<file path="src/rtl/bt656_pattern_tx_if.sv">
// BT.656 byte stream and field/frame status driven by the pattern transmitter.
interface bt656_pattern_tx_if;
  logic [7:0] d_out;
  logic       sof;
  logic       field;
  logic       field_toggle;
  logic [7:0] frame_cnt;

  modport master (
    output d_out,
    output sof,
    output field,
    output field_toggle,
    output frame_cnt
  );

  modport slave (
    input d_out,
    input sof,
    input field,
    input field_toggle,
    input frame_cnt
  );
endinterface

</file>
<file path="src/rtl/bt656_pattern_tx.sv">
// Free-running synthetic BT.656 (525/60, 8-bit 4:2:2) source with luma test patterns,
// used as a loopback stimulus for the capture path.
module bt656_pattern_tx #(
  parameter int unsigned ACTIVE_BYTES = 1440,
  parameter int unsigned HBLANK_BYTES = 268,
  parameter int unsigned FIELD0_LINES = 262,
  parameter int unsigned FIELD1_LINES = 263,
  parameter int unsigned VBLANK_LINES = 20
) (
  input  logic               cam1_pclk,
  input  logic               cam_resetn,
  input  logic [1:0]         pattern_sel,
  bt656_pattern_tx_if.master tx
);

  localparam int unsigned H_W        = 11;
  localparam int unsigned V_W        = 9;
  localparam int unsigned P_W        = 10;
  localparam int unsigned SAV_START  = 4 + HBLANK_BYTES;
  localparam int unsigned ACT_START  = SAV_START + 4;
  localparam int unsigned LINE_BYTES = ACT_START + ACTIVE_BYTES;

  localparam logic [1:0] PAT_RAMP = 2'd0;
  localparam logic [1:0] PAT_BARS = 2'd1;
  localparam logic [1:0] PAT_LINE = 2'd2;

  localparam logic [7:0] BLANK_CB = 8'h80;
  localparam logic [7:0] BLANK_Y  = 8'h10;
  localparam logic [7:0] FLAT_Y   = 8'hEB;

  // Counter state: the byte about to be emitted
  logic [H_W-1:0] h_cnt;
  logic [V_W-1:0] v_cnt;
  logic           f_q;
  logic [1:0]     pat_q;
  logic           frame_pend_q;

  // Registered outputs
  logic [7:0] d_out_q;
  logic       sof_q;
  logic       field_q;
  logic       field_toggle_q;
  logic [7:0] frame_cnt_q;

  logic           line_end_c;
  logic           field_end_c;
  logic           sof_c;
  logic           v_blank_c;
  logic [V_W-1:0] last_line_c;
  logic [H_W-1:0] a_c;
  logic [P_W-1:0] pix_c;
  logic [7:0]     luma_raw_c;
  logic [7:0]     luma_c;
  logic [7:0]     byte_c;

  function automatic logic [7:0] xy_code(input logic f, input logic v, input logic h);
    return {1'b1, f, v, h, v ^ h, f ^ h, f ^ v, f ^ v ^ h};
  endfunction

  // Line/field position decode
  always_comb begin
    last_line_c = f_q ? V_W'(FIELD1_LINES - 1) : V_W'(FIELD0_LINES - 1);
    line_end_c  = (h_cnt == H_W'(LINE_BYTES - 1));
    field_end_c = line_end_c && (v_cnt == last_line_c);
    sof_c       = (h_cnt == '0) && (v_cnt == '0);
    v_blank_c   = (v_cnt < V_W'(VBLANK_LINES));
  end

  // Luma per pattern, wrapped to 8 bits, then kept off the reserved 00/FF codes
  always_comb begin
    a_c        = h_cnt - H_W'(ACT_START);
    pix_c      = a_c[H_W-1:1];
    luma_raw_c = FLAT_Y;
    case (pat_q)
      PAT_RAMP: luma_raw_c = pix_c[7:0] + frame_cnt_q;
      PAT_BARS: luma_raw_c = 8'h10 + {pix_c[9:7], 5'b0_0000};
      PAT_LINE: luma_raw_c = v_cnt[7:0];
      default:  luma_raw_c = FLAT_Y;
    endcase
    luma_c = luma_raw_c;
    if (luma_raw_c == 8'h00) begin
      luma_c = 8'h01;
    end else if (luma_raw_c == 8'hFF) begin
      luma_c = 8'hFE;
    end
  end

  // Byte selection across EAV, horizontal blanking, SAV and the active window
  always_comb begin
    byte_c = BLANK_CB;
    if (h_cnt < H_W'(4)) begin
      case (h_cnt[1:0])
        2'd0:    byte_c = 8'hFF;
        2'd3:    byte_c = xy_code(f_q, v_blank_c, 1'b1);
        default: byte_c = 8'h00;
      endcase
    end else if (h_cnt < H_W'(SAV_START)) begin
      byte_c = h_cnt[0] ? BLANK_Y : BLANK_CB;
    end else if (h_cnt < H_W'(ACT_START)) begin
      case (h_cnt[1:0] - 2'(SAV_START))
        2'd0:    byte_c = 8'hFF;
        2'd3:    byte_c = xy_code(f_q, v_blank_c, 1'b0);
        default: byte_c = 8'h00;
      endcase
    end else if (!a_c[0]) begin
      byte_c = BLANK_CB;
    end else if (v_blank_c) begin
      byte_c = BLANK_Y;
    end else begin
      byte_c = luma_c;
    end
  end

  // Counters and registered outputs
  always_ff @(posedge cam1_pclk or negedge cam_resetn) begin
    if (!cam_resetn) begin
      h_cnt          <= '0;
      v_cnt          <= '0;
      f_q            <= 1'b0;
      pat_q          <= PAT_RAMP;
      frame_pend_q   <= 1'b0;
      d_out_q        <= BLANK_CB;
      sof_q          <= 1'b0;
      field_q        <= 1'b0;
      field_toggle_q <= 1'b0;
      frame_cnt_q    <= '0;
    end else begin
      d_out_q <= byte_c;
      sof_q   <= sof_c;
      field_q <= f_q;

      // Pattern and frame count only change on a field start so a field is uniform
      if (sof_c) begin
        pat_q          <= pattern_sel;
        field_toggle_q <= ~field_toggle_q;
        if (frame_pend_q) begin
          frame_cnt_q  <= frame_cnt_q + 8'd1;
          frame_pend_q <= 1'b0;
        end
      end

      if (line_end_c) begin
        h_cnt <= '0;
        if (field_end_c) begin
          v_cnt <= '0;
          f_q   <= ~f_q;
          if (f_q) begin
            frame_pend_q <= 1'b1;
          end
        end else begin
          v_cnt <= v_cnt + V_W'(1);
        end
      end else begin
        h_cnt <= h_cnt + H_W'(1);
      end
    end
  end

  assign tx.d_out        = d_out_q;
  assign tx.sof          = sof_q;
  assign tx.field        = field_q;
  assign tx.field_toggle = field_toggle_q;
  assign tx.frame_cnt    = frame_cnt_q;

endmodule

</file>
<file path="src/flat_wrapper.sv">
// flat-port wrapper written by rule: the top's interface ports become plain ports
module bt656_pattern_tx_flat 
#(
  parameter int unsigned ACTIVE_BYTES = 1440,
  parameter int unsigned HBLANK_BYTES = 268,
  parameter int unsigned FIELD0_LINES = 262,
  parameter int unsigned FIELD1_LINES = 263,
  parameter int unsigned VBLANK_LINES = 20
)
  (cam1_pclk, cam_resetn, pattern_sel, tx_d_out, tx_sof, tx_field, tx_field_toggle, tx_frame_cnt);
  bt656_pattern_tx_if tx_i ();
  input  logic cam1_pclk;
  input  logic cam_resetn;
  input  logic [1:0] pattern_sel;
  output wire logic [$bits(tx_i.d_out)-1:0] tx_d_out;
  output wire logic [$bits(tx_i.sof)-1:0] tx_sof;
  output wire logic [$bits(tx_i.field)-1:0] tx_field;
  output wire logic [$bits(tx_i.field_toggle)-1:0] tx_field_toggle;
  output wire logic [$bits(tx_i.frame_cnt)-1:0] tx_frame_cnt;
  assign tx_d_out = tx_i.d_out;
  assign tx_sof = tx_i.sof;
  assign tx_field = tx_i.field;
  assign tx_field_toggle = tx_i.field_toggle;
  assign tx_frame_cnt = tx_i.frame_cnt;
  bt656_pattern_tx #(.ACTIVE_BYTES(ACTIVE_BYTES), .HBLANK_BYTES(HBLANK_BYTES), .FIELD0_LINES(FIELD0_LINES), .FIELD1_LINES(FIELD1_LINES), .VBLANK_LINES(VBLANK_LINES)) u_core (.cam1_pclk(cam1_pclk), .cam_resetn(cam_resetn), .pattern_sel(pattern_sel), .tx(tx_i));
endmodule
</file>
<file path="config.mk">
export PLATFORM = ihp-sg13g2
export DESIGN_NAME = bt656_pattern_tx_flat
export DESIGN_NICKNAME = d
export VERILOG_FILES = /design/src/rtl/bt656_pattern_tx_if.sv /design/src/rtl/bt656_pattern_tx.sv /design/src/flat_wrapper.sv
export SDC_FILE = /design/constraint.sdc
export NUM_CORES = 1
export LEC_CHECK = 0
export ABC_AREA = 1
export BUFFER_PORTS_ARGS = -buffer_cell sg13g2_buf_2
export CORE_MARGIN = 24
export CORE_UTILIZATION = 25
export CTS_CLUSTER_DIAMETER = 40
export CTS_CLUSTER_SIZE = 5
export DETAILED_ROUTE_END_ITERATION = 8
export GPL_TIMING_DRIVEN = 0
export PLACE_DENSITY = 0.41
export SKIP_CTS_REPAIR_TIMING = 1
export SLEW_MARGIN = 20
export SYNTH_ARGS = -nofsm -noshare
export SYNTH_HDL_FRONTEND = slang
export SYNTH_SLANG_ARGS = --single-unit
</file>
<file path="constraint.sdc">
create_clock -name cam1_pclk -period 1.85 [get_ports cam1_pclk]
set_input_delay 0.185 -clock cam1_pclk [delete_from_list [all_inputs] [get_ports cam1_pclk]]
set_output_delay 0.185 -clock cam1_pclk [all_outputs]
set_load 0.05 [all_outputs]
</file>
==> flow_metrics.env, run 1 <==
export IMPL_overflow=0
export IMPL_drt_iter0_markers=93
export IMPL_wl_per_cell_microns=24.2
export IMPL_status="finished, final reports clean"
export IMPL_whs_ns=0.104
export IMPL_cts_buffer_depth=2
export IMPL_seq_area_sq_um=2110
export IMPL_reg2reg_depth=21
export IMPL_hold_viol_final=0
export IMPL_metal3_length_microns=4180
export IMPL_cts_sinks=43
export IMPL_avgViaCountPerCell=5.71
export IMPL_root_buffer="buf_4"
export IMPL_antenna_cells=0
export IMPL_critPathLaunchType="register"
export IMPL_port_buffers=22
export IMPL_crit_slowest_cell="dfrbpq_2"
export IMPL_antenna_found_initial=0
export IMPL_coreArea_sq_um=18000
export IMPL_cp_buffers_inverters=2
export IMPL_first_pass_iters=4
export IMPL_crit_top_cell="nand2_2"
export IMPL_post_route_period_util=0.906
export IMPL_netlist_instances=324
export IMPL_endpoint_kind="register"
export IMPL_multiInputGateArea_sq_um=2300
export IMPL_wirelength_microns=9200
export IMPL_fp_row_count=35
export IMPL_rr_endpoint="u_core.tx.d_out[0]"
export IMPL_relSlewSlack=0.824
export IMPL_postPlaceCellArea_sq_um=4930
export IMPL_cp_endpoint="u_core.tx.d_out[0]"
export IMPL_cpLargestDelayFamily="simple AND/OR/NAND/NOR gates"
export IMPL_fin_crit_ns=1.68
export IMPL_layout_drive_gt1_share=0.216
export IMPL_cts_max_level=3
export IMPL_stdcell_area_sq_um=5200
export IMPL_nets=381
export IMPL_ys_types=24
export IMPL_die_y_microns=185
export IMPL_instances_no_fill=380
export IMPL_pin_count=23
export IMPL_cts_tree="done"
export IMPL_powerDensity_nw_per_um2=329
export IMPL_worstPathCellList="buf_1 > xnor2_1 > nor2_1 > o21ai_1 > nand2_2 > nand2_2 > nand2_2 > nand2_2 > nand2_2 > nand3_1 > nand3_1 > nand2_2 > inv_1 > nor2_2 > nand2_2 > nand2_2 > nand2_2 > nand2_2 > nand2_2 > nand2_2 > nand2_2"
export IMPL_ys_seq_area_frac=0.452
export IMPL_cp_depth=21
export IMPL_grt_usage=0.0390
export IMPL_clock_skew_ns=0.00659
export IMPL_cp_required_ns=1.97
export IMPL_die_area_sq_um=34100
export IMPL_fp_dieW_microns=185
export IMPL_cts_inserted_buffers=9
export IMPL_ys_ff_latch=43
export IMPL_fill_cells=1268
export IMPL_drc_errors=0
export IMPL_clkSlewWorstSetupHoldPaths_ns=0.05
export IMPL_timing_rr_start="u_core.h_cnt[3]"
export IMPL_r2r_slack_ns=0.17
export IMPL_yosysWarnings=1
export IMPL_dp_cells=355
export IMPL_place_hpwl_microns=7320
export IMPL_start_util=0.258
export IMPL_grt_pass1_wl_microns=14600
export IMPL_final_setup_viol_count=0
export IMPL_crit_arrival_ns=1.80
export IMPL_synth_area_per_cell_sq_um=14.4
export IMPL_route_metal4_wl_microns=122
export IMPL_cellLeakagePower_uw=0.813
export IMPL_synthesis_area_sq_um=4660
export IMPL_fin_setup_tns_ns=0
export IMPL_grt_max_degree=9
export IMPL_max_stage_delay_ns=0.21
export IMPL_path_max_fanout=4
export IMPL_fmax_mhz=597
export IMPL_slew_violations=0
export IMPL_insertion_delay_ns=0.24
export IMPL_drt_metal2_wl_microns=4900
export IMPL_report_power_total_uw=1710
export IMPL_drv_fanout=0
export IMPL_hp_class="in2reg"
export IMPL_vdd_ir_drop_max_mv=1.81
export IMPL_grt_pass1_vias=2262
export IMPL_syn_nets=328
export IMPL_syn2layout_area_growth_pct=11.5
export IMPL_synth_ff_type="dfrbpq_1"
export IMPL_crit_start="u_core.h_cnt[3]"
export IMPL_vias=2168
export IMPL_tightest_slew_ns=0.441
export IMPL_n_tap_cell=0
export IMPL_critPathKind="reg2reg"
export IMPL_antenna_left=0
export IMPL_maxCapViolCount=0
export IMPL_gp_congestion=0.478
-- cell families (layout without fill, tap and decap cells) --
group | count (synthesis) | in the layout | share of synthesized area
buffers and inverters | 48 | 104 | 0.0580
and+or+nand+nor | 159 | 159 | 0.307
xor gates and xnor gates | 31 | 31 | 0.0965
DFF | 43 | 43 | 0.452
AOI/OAI and AO/OA | 43 | 43 | 0.0868
-- routing by layer --
metal,track usage,vias to the layer above,share of wire
Metal5,0,-,0
Metal4,0,0,0.013
Metal3,0.0652,23,0.45
Metal2,0.0937,960,0.53
Metal1,-,1185,-
-- power by group --
part	switching, uW	internal [uW]
registers	2.50	1240
clock network	232	187
logic	31.1	12.3
total	265	1440
-- final cells by class --
cell class	count	share of cell area
flip-flops and latches	43	0.406
clock inverters	5	0.00524
multi-input cells	233	0.443
clock buffers	9	0.0251
repair buffers	42	0.0681
inverters	48	0.0520
-- stage by stage --
step | setup WS, ns | utilization
after global placement | -0.00300 | 0.270
after detailed placement | -0.0310 | 0.273
after CTS | -0.0557 | 0.282
after floorplan | 0.224 | -
final | 0.175 | 0.288
after global routing | -0.0338 | 0.288
-- Yosys cell counts, types with 8 or more instances --
cell type   n  area, sq um
nand2_1    42          305
xnor2_1    25          363
nor2_2      9         98.0
inv_1      43          234
a21oi_1    15          136
o21ai_1    23          209
nand2b_1    8         72.6
nand2_2    21          229
nor2_1     28          203
nor3_1     14          127
dfrbpq_1   43         2110
nand3_1    18          163
-- worst min-delay path, stage by stage --
cell,delay (ns)
buf_2,0.06
nand2_1,0.03
o21ai_1,0.04
-- sequential cells by signal (all words and copies together), names as in the netlist --
| name | cells |
|---|---|
| u_core.h_cnt | 11 |
| u_core.v_cnt | 9 |
| u_core.tx.d_out | 8 |
| u_core.tx.frame_cnt | 8 |
| u_core.pat_q | 2 |
| u_core.f_q | 1 |
| u_core.frame_pend_q | 1 |
| u_core.tx.field | 1 |
| u_core.tx.field_toggle | 1 |
| u_core.tx.sof | 1 |
-- layout by cell type (no fill, tap or decap) --
cell type / count
o21ai_1: 23
buf_2: 23
or2_1: 1
dfrbpq_1: 40
nand2b_1: 7
a21oi_2: 1
nor2_1: 27
buf_4: 10
inv_2: 5
dfrbpq_2: 3
xor2_1: 6
inv_1: 48
a22oi_1: 3
nand2_1: 39
buf_1: 18
nor2b_2: 1
nor2_2: 10
a21oi_1: 15
nor2b_1: 4
nand2b_2: 1
nor3_2: 2
xnor2_1: 25
nor4_1: 4
nor3_1: 14
nand4_1: 5
nand2_2: 24
nor4_2: 2
nand3_1: 18
a21o_1: 1
-- worst min path at each step --
stage	startpoint	to	slack [ns]	depth (start not counted)
floorplan	u_core.f_q	u_core.tx.field	0.23	0
finish	pattern_sel[1]	u_core.pat_q[1]	0.10	3
CTS	pattern_sel[1]	u_core.pat_q[1]	0.09	3
global route	pattern_sel[1]	u_core.pat_q[1]	0.08	3
global placement	u_core.f_q	u_core.tx.field	0.26	0
detailed placement	u_core.f_q	u_core.tx.field	0.26	0
(Power assumes the default switching activity.)
==> run 2: changes to the inputs <==
Settings changed: CORE_MARGIN 24 to not set, SETUP_SLACK_MARGIN set to 0.3.
Clock period 1.85 ns to 2 ns, I/O delays scaled along.
==> run 2 against run 1 <==
Worst setup slack gained 0.13 ns. Utilization grew 1.3 points. Sequential share of layout area shrank 1.4 points. Clock-buffer cell count is the same. Highest routed layer unchanged.
==> flow_metrics.env, run 2 (same netlist as run 1, synthesis figures left out) <==
export IMPL_status="finished, final reports clean"
export IMPL_first_pass_iters=4
export IMPL_clkSlewWorstSetupHoldPaths_ns=0.05
export IMPL_mostFrequentLayoutCells="inv_1, nand2_1, buf_1, dfrbpq_1, nor2_1"
export IMPL_drt_metal2_wl_microns=4980
export IMPL_vias=2184
export IMPL_coreArea_sq_um=18000
export IMPL_port_buffers=22
export IMPL_reg2reg_depth=17
export IMPL_layout_drive_gt1_share=0.242
export IMPL_die_area_sq_um=29400
export IMPL_critPathKind="reg2reg"
export IMPL_final_common_cell="inv_1"
export IMPL_start_util=0.259
export IMPL_maxCapViolCount=0
export IMPL_fmax_mhz=589
export IMPL_drt_iter0_markers=119
export IMPL_regMostFlops="u_core.h_cnt"
export IMPL_powerDensity_nw_per_um2=291
export IMPL_top_regs="u_core.h_cnt x11, u_core.v_cnt x9"
export IMPL_whs_ns=0.128
export IMPL_grt_max_degree=9
export IMPL_seq_area_sq_um=2120
export IMPL_pre_cts_slack_ns=0.143
export IMPL_vdd_ir_drop_max_mv=1.49
export IMPL_fin_ws_ns=0.302
export IMPL_drc_errors=0
export IMPL_r2r_slack_ns=0.30
export IMPL_syn2layout_area_growth_pct=16.0
export IMPL_largest_reg_flops=11
export IMPL_nets=402
export IMPL_rr_endpoint="u_core.tx.d_out[0]"
export IMPL_cts_tree="done"
export IMPL_rsz0062_at_grt="true"
export IMPL_avgViaCountPerCell=5.45
export IMPL_antenna_left=0
export IMPL_wl_per_cell_microns=22.7
export IMPL_route_metal4_wl_microns=82
export IMPL_postPlaceCellArea_sq_um=4920
export IMPL_slew_violations=0
export IMPL_gp_congestion=0.462
export IMPL_antenna_found_initial=0
export IMPL_cts_sinks=43
export IMPL_grt_pass1_wl_microns=14100
export IMPL_post_route_period_util=0.849
export IMPL_relSlewSlack=0.828
export IMPL_report_power_total_uw=1570
export IMPL_cp_endpoint="u_core.tx.d_out[0]"
export IMPL_tightest_slew_ns=0.432
export IMPL_metal3_length_microns=4050
export IMPL_cp_required_ns=2.11
export IMPL_fin_crit_ns=1.70
export IMPL_grt_usage=0.0441
export IMPL_cts_max_level=3
export IMPL_antenna_cells=0
export IMPL_cts_inserted_buffers=9
export IMPL_overflow=0
export IMPL_pin_count=23
export IMPL_n_tap_cell=0
export IMPL_grt_pass1_vias=2195
export IMPL_crit_arrival_ns=1.81
export IMPL_root_buffer="buf_4"
export IMPL_hold_viol_final=0
export IMPL_path_max_fanout=4
export IMPL_drv_fanout=0
export IMPL_clock_skew_ns=0.00614
export IMPL_cellLeakagePower_uw=0.798
export IMPL_fp_row_count=35
export IMPL_critPathLaunchType="register"
export IMPL_fp_dieW_microns=172
export IMPL_crit_start="u_core.h_cnt[2]"
export IMPL_cts_buffer_depth=2
export IMPL_hp_class="in2reg"
export IMPL_stdcell_area_sq_um=5410
export IMPL_wirelength_microns=9110
export IMPL_multiInputGateArea_sq_um=2340
export IMPL_fin_setup_tns_ns=0
export IMPL_endpoint_kind="register"
export IMPL_fill_cells=1260
export IMPL_place_hpwl_microns=7040
export IMPL_timing_rr_start="u_core.h_cnt[2]"
export IMPL_die_y_microns=172
export IMPL_final_setup_viol_count=0
export IMPL_insertion_delay_ns=0.23
run 2: power breakdown:
| group | switching, uW | internal [uW] |
|---|---|---|
| combinational | 29.4 | 11.4 |
| sequential | 2.38 | 1150 |
| clock | 205 | 173 |
run 2: worst min-delay path by stage:
stage	start	endpoint	slack, ns	depth (start not counted)
2_1_floorplan	u_core.f_q	u_core.tx.field	0.23	0
3_3_place_gp	u_core.f_q	u_core.tx.field	0.26	0
3_5_place_dp	u_core.f_q	u_core.tx.field	0.26	0
4_1_cts	pattern_sel[1]	u_core.pat_q[1]	0.11	3
5_1_grt	pattern_sel[1]	u_core.pat_q[1]	0.1	3
6_report	pattern_sel[1]	u_core.pat_q[1]	0.13	3
run 2: cell type report:
type                       count  share of cell area
multi-input combinational    233               0.432
sequential                    43               0.392
timing repair buffer          63              0.0957
inverter                      48              0.0510
clock buffer                   9              0.0242
clock inverter                 5             0.00504
run 2: per-layer routing:
metal   global-route usage  part of all wire  up-vias
Metal1                   -                 -     1232
Metal2               0.108              0.55      937
Metal3              0.0722              0.44       15
Metal4                   0            0.0090        0
Metal5                   0                 0        -
run 2: per-stage QoR:
step           utilization  std cells
3_3_place_gp         0.270        346
5_1_grt              0.301        401
6_report             0.301        401
2_1_floorplan            -        324
4_1_cts              0.282        368
3_5_place_dp         0.274        354
run 2: critical path: stages, from the launching register on:
cell and delay, ns:
dfrbpq_2 0.20, nor2_2 0.10, buf_1 0.10, inv_2 0.05, nand3_1 0.05, nand2_2 0.07
xnor2_1 0.14, xnor2_1 0.12, nand2_1 0.09, nand2_1 0.07, nand4_1 0.13, nor2_1 0.08
nand3_1 0.10, a21oi_2 0.08, nand2_2 0.07, nand2_2 0.04, nand2_2 0.05, nand2_2 0.03
==> run 3: changes to the inputs <==
Settings changed: ABC_AREA 1 to 0.
Clock period 2 ns to 1.75 ns, I/O delays scaled along.
==> run 3 against run 2 <==
The flow now finishes with violations (negative setup slack). Sequential share of layout area decreased by 6.6 points. Die area rose by 9.1%. Sequential power rose by 15%. Global-route usage rose by 0.44 points. Fmax shrank 18%. Combinational power grew 23%. Register-to-register slack got worse by 0.61 ns. Wire length grew 28%. Final cell count rose by 15%. Synthesized cell count rose by 6.8%. Via count up 26%. Power up 31%. Largest power group unchanged.
==> flow_metrics.env, run 3 <==
export IMPL_top_regs="u_core.h_cnt x11, u_core.v_cnt x9"
export IMPL_grt_usage=0.0485
export IMPL_instances_no_fill=462
export IMPL_synthesis_area_sq_um=5190
export IMPL_cp_required_ns=1.79
export IMPL_antenna_cells=0
export IMPL_avgViaCountPerCell=5.94
export IMPL_nets=461
export IMPL_netlist_instances=346
export IMPL_powerDensity_nw_per_um2=316
export IMPL_syn2layout_area_growth_pct=25.4
export IMPL_regMostFlops="u_core.h_cnt"
export IMPL_cts_max_level=3
export IMPL_die_area_sq_um=32100
export IMPL_clkSlewWorstSetupHoldPaths_ns=0.03
export IMPL_endpoint_kind="register"
export IMPL_critPathLaunchType="register"
export IMPL_first_pass_iters=4
export IMPL_ys_seq_area_frac=0.406
export IMPL_cts_inserted_buffers=9
export IMPL_cts_buffer_depth=2
export IMPL_drc_errors=0
export IMPL_synth_top_cell_area_share=0.406
export IMPL_path_max_fanout=8
export IMPL_port_buffers=22
export IMPL_fp_row_count=37
export IMPL_status="finished with violations"
export IMPL_place_hpwl_microns=8670
export IMPL_rsz0062_at_grt="true"
export IMPL_coreArea_sq_um=20100
export IMPL_cellLeakagePower_uw=0.878
export IMPL_overflow=0
export IMPL_fmax_mhz=485
export IMPL_tightest_slew_ns=0.374
export IMPL_mostFrequentLayoutCells="buf_1, o21ai_1, buf_2, xnor2_1, dfrbpq_1"
export IMPL_wirelength_microns=11600
export IMPL_synthTopCellsByCount="dfrbpq_1, o21ai_1, xnor2_1, nor2_1, nand2_1"
export IMPL_ys_types=35
export IMPL_wl_per_cell_microns=25.2
export IMPL_root_buffer="buf_8"
export IMPL_grt_pass1_wl_microns=17400
export IMPL_grt_max_degree=9
export IMPL_synthMostInstantiatedCell="dfrbpq_1"
export IMPL_start_util=0.259
export IMPL_cts_sinks=43
export IMPL_hold_viol_final=0
export IMPL_crit_arrival_ns=2.10
export IMPL_clock_skew_ns=0.00419
export IMPL_fin_ws_ns=-0.311
export IMPL_drt_iter0_markers=179
export IMPL_layout_drive_gt1_share=0.232
export IMPL_yosys_top_cells_area="dfrbpq_1, xnor2_1, o21ai_1"
export IMPL_cts_tree="done"
export IMPL_synth_area_per_cell_sq_um=15.0
export IMPL_final_setup_viol_count=5
export IMPL_gp_congestion=0.456
export IMPL_maxCapViolCount=0
export IMPL_syn_nets=350
export IMPL_ys_ff_latch=43
export IMPL_die_y_microns=179
export IMPL_largest_reg_flops=11
export IMPL_synth_ff_type="dfrbpq_1"
export IMPL_antenna_found_initial=0
export IMPL_grt_pass1_vias=2649
export IMPL_insertion_delay_ns=0.17
export IMPL_post_route_period_util=1.18
export IMPL_vias=2745
export IMPL_synth_area_leader_cell="dfrbpq_1"
export IMPL_hp_class="in2reg"
export IMPL_report_power_total_uw=2060
export IMPL_antenna_left=0
export IMPL_critPathKind="reg2reg"
export IMPL_pin_count=23
export IMPL_fp_dieW_microns=179
export IMPL_pre_cts_slack_ns=-0.551
export IMPL_violations="negative setup slack"
export IMPL_vdd_ir_drop_max_mv=2.57
export IMPL_dp_cells=387
export IMPL_drv_fanout=0
export IMPL_n_tap_cell=0
export IMPL_fin_crit_ns=2.06
export IMPL_yosysWarnings=1
export IMPL_final_common_cell="buf_1"
export IMPL_slew_violations=0
export IMPL_fill_cells=1366
export IMPL_relSlewSlack=0.851
## run 3: worst max-delay path, stage by stage, from the launching register on
cell and delay (ns):
dfrbpq_2 0.20, buf_16 0.08, buf_8 0.08, nor2_1 0.09
nor2_2 0.08, or4_1 0.21, a221oi_1 0.18, nand4_1 0.16
buf_4 0.12, o21ai_1 0.11, nand4_1 0.14, xnor2_1 0.16
a221oi_1 0.22, a22oi_1 0.11
## run 3: final timing paths
kind,from,end,slack [ns],cells after the start
worst max-delay path,u_core.tx.frame_cnt[1],u_core.tx.d_out[0],-0.31,13
worst min-delay path,pattern_sel[0],u_core.pat_q[0],0.20,2
worst max register to register,u_core.tx.frame_cnt[1],u_core.tx.d_out[0],-0.31,13
worst min register to register,u_core.tx.field_toggle,u_core.tx.field_toggle,0.28,1
max in group asynchronous,cam_resetn,u_core.h_cnt[1],0.76,4
min in group asynchronous,cam_resetn,u_core.tx.frame_cnt[7],0.33,2
## run 3: logic make-up (layout without fill, tap and decap cells)
| group | after synthesis | after routing | synth area share |
|---|---|---|---|
| buf+inv | 35 | 151 | 0.0678 |
| mux | 2 | 2 | 0.00699 |
| xor+xnor | 45 | 45 | 0.126 |
| compound gates | 74 | 74 | 0.141 |
| flops | 43 | 43 | 0.406 |
| simple gates | 147 | 147 | 0.253 |
## run 3: cell type report
class                   count  area, sq um  area share
multi-input cells         268         2860       0.440
flip-flops and latches     43         2120       0.326
repair buffers            100          885       0.136
plain buffers              16          281      0.0432
clock buffers              11          227      0.0348
inverters                  19          105      0.0162
clock inverters             5         27.2     0.00418
## run 3: per-layer routing
layer,vias up,wire [microns],part of all wire,GRT usage
Metal5,-,0,0,0
Metal4,0,248,0.021,0
Metal3,50,5120,0.44,0.0825
Metal2,1249,6280,0.54,0.115
Metal1,1446,-,-,-
## run 3: power breakdown
| part | switching, uW | internal, uW |
|---|---|---|
| combinational | 33.9 | 16.3 |
| clock | 286 | 400 |
| sequential | 0.491 | 1320 |
## run 3: through the flow
stage	TNS, ns	utilization	cell area [sq um]	hold slack [ns]
5_1_grt	-1.91	0.324	6510	0.177
3_5_place_dp	-2.39	0.279	5610	0.275
2_1_floorplan	-0.374	-	5270	0.242
4_1_cts	-2.52	0.292	5860	0.179
3_3_place_gp	-2.05	0.273	5470	0.267
6_report	-1.01	0.324	6510	0.195
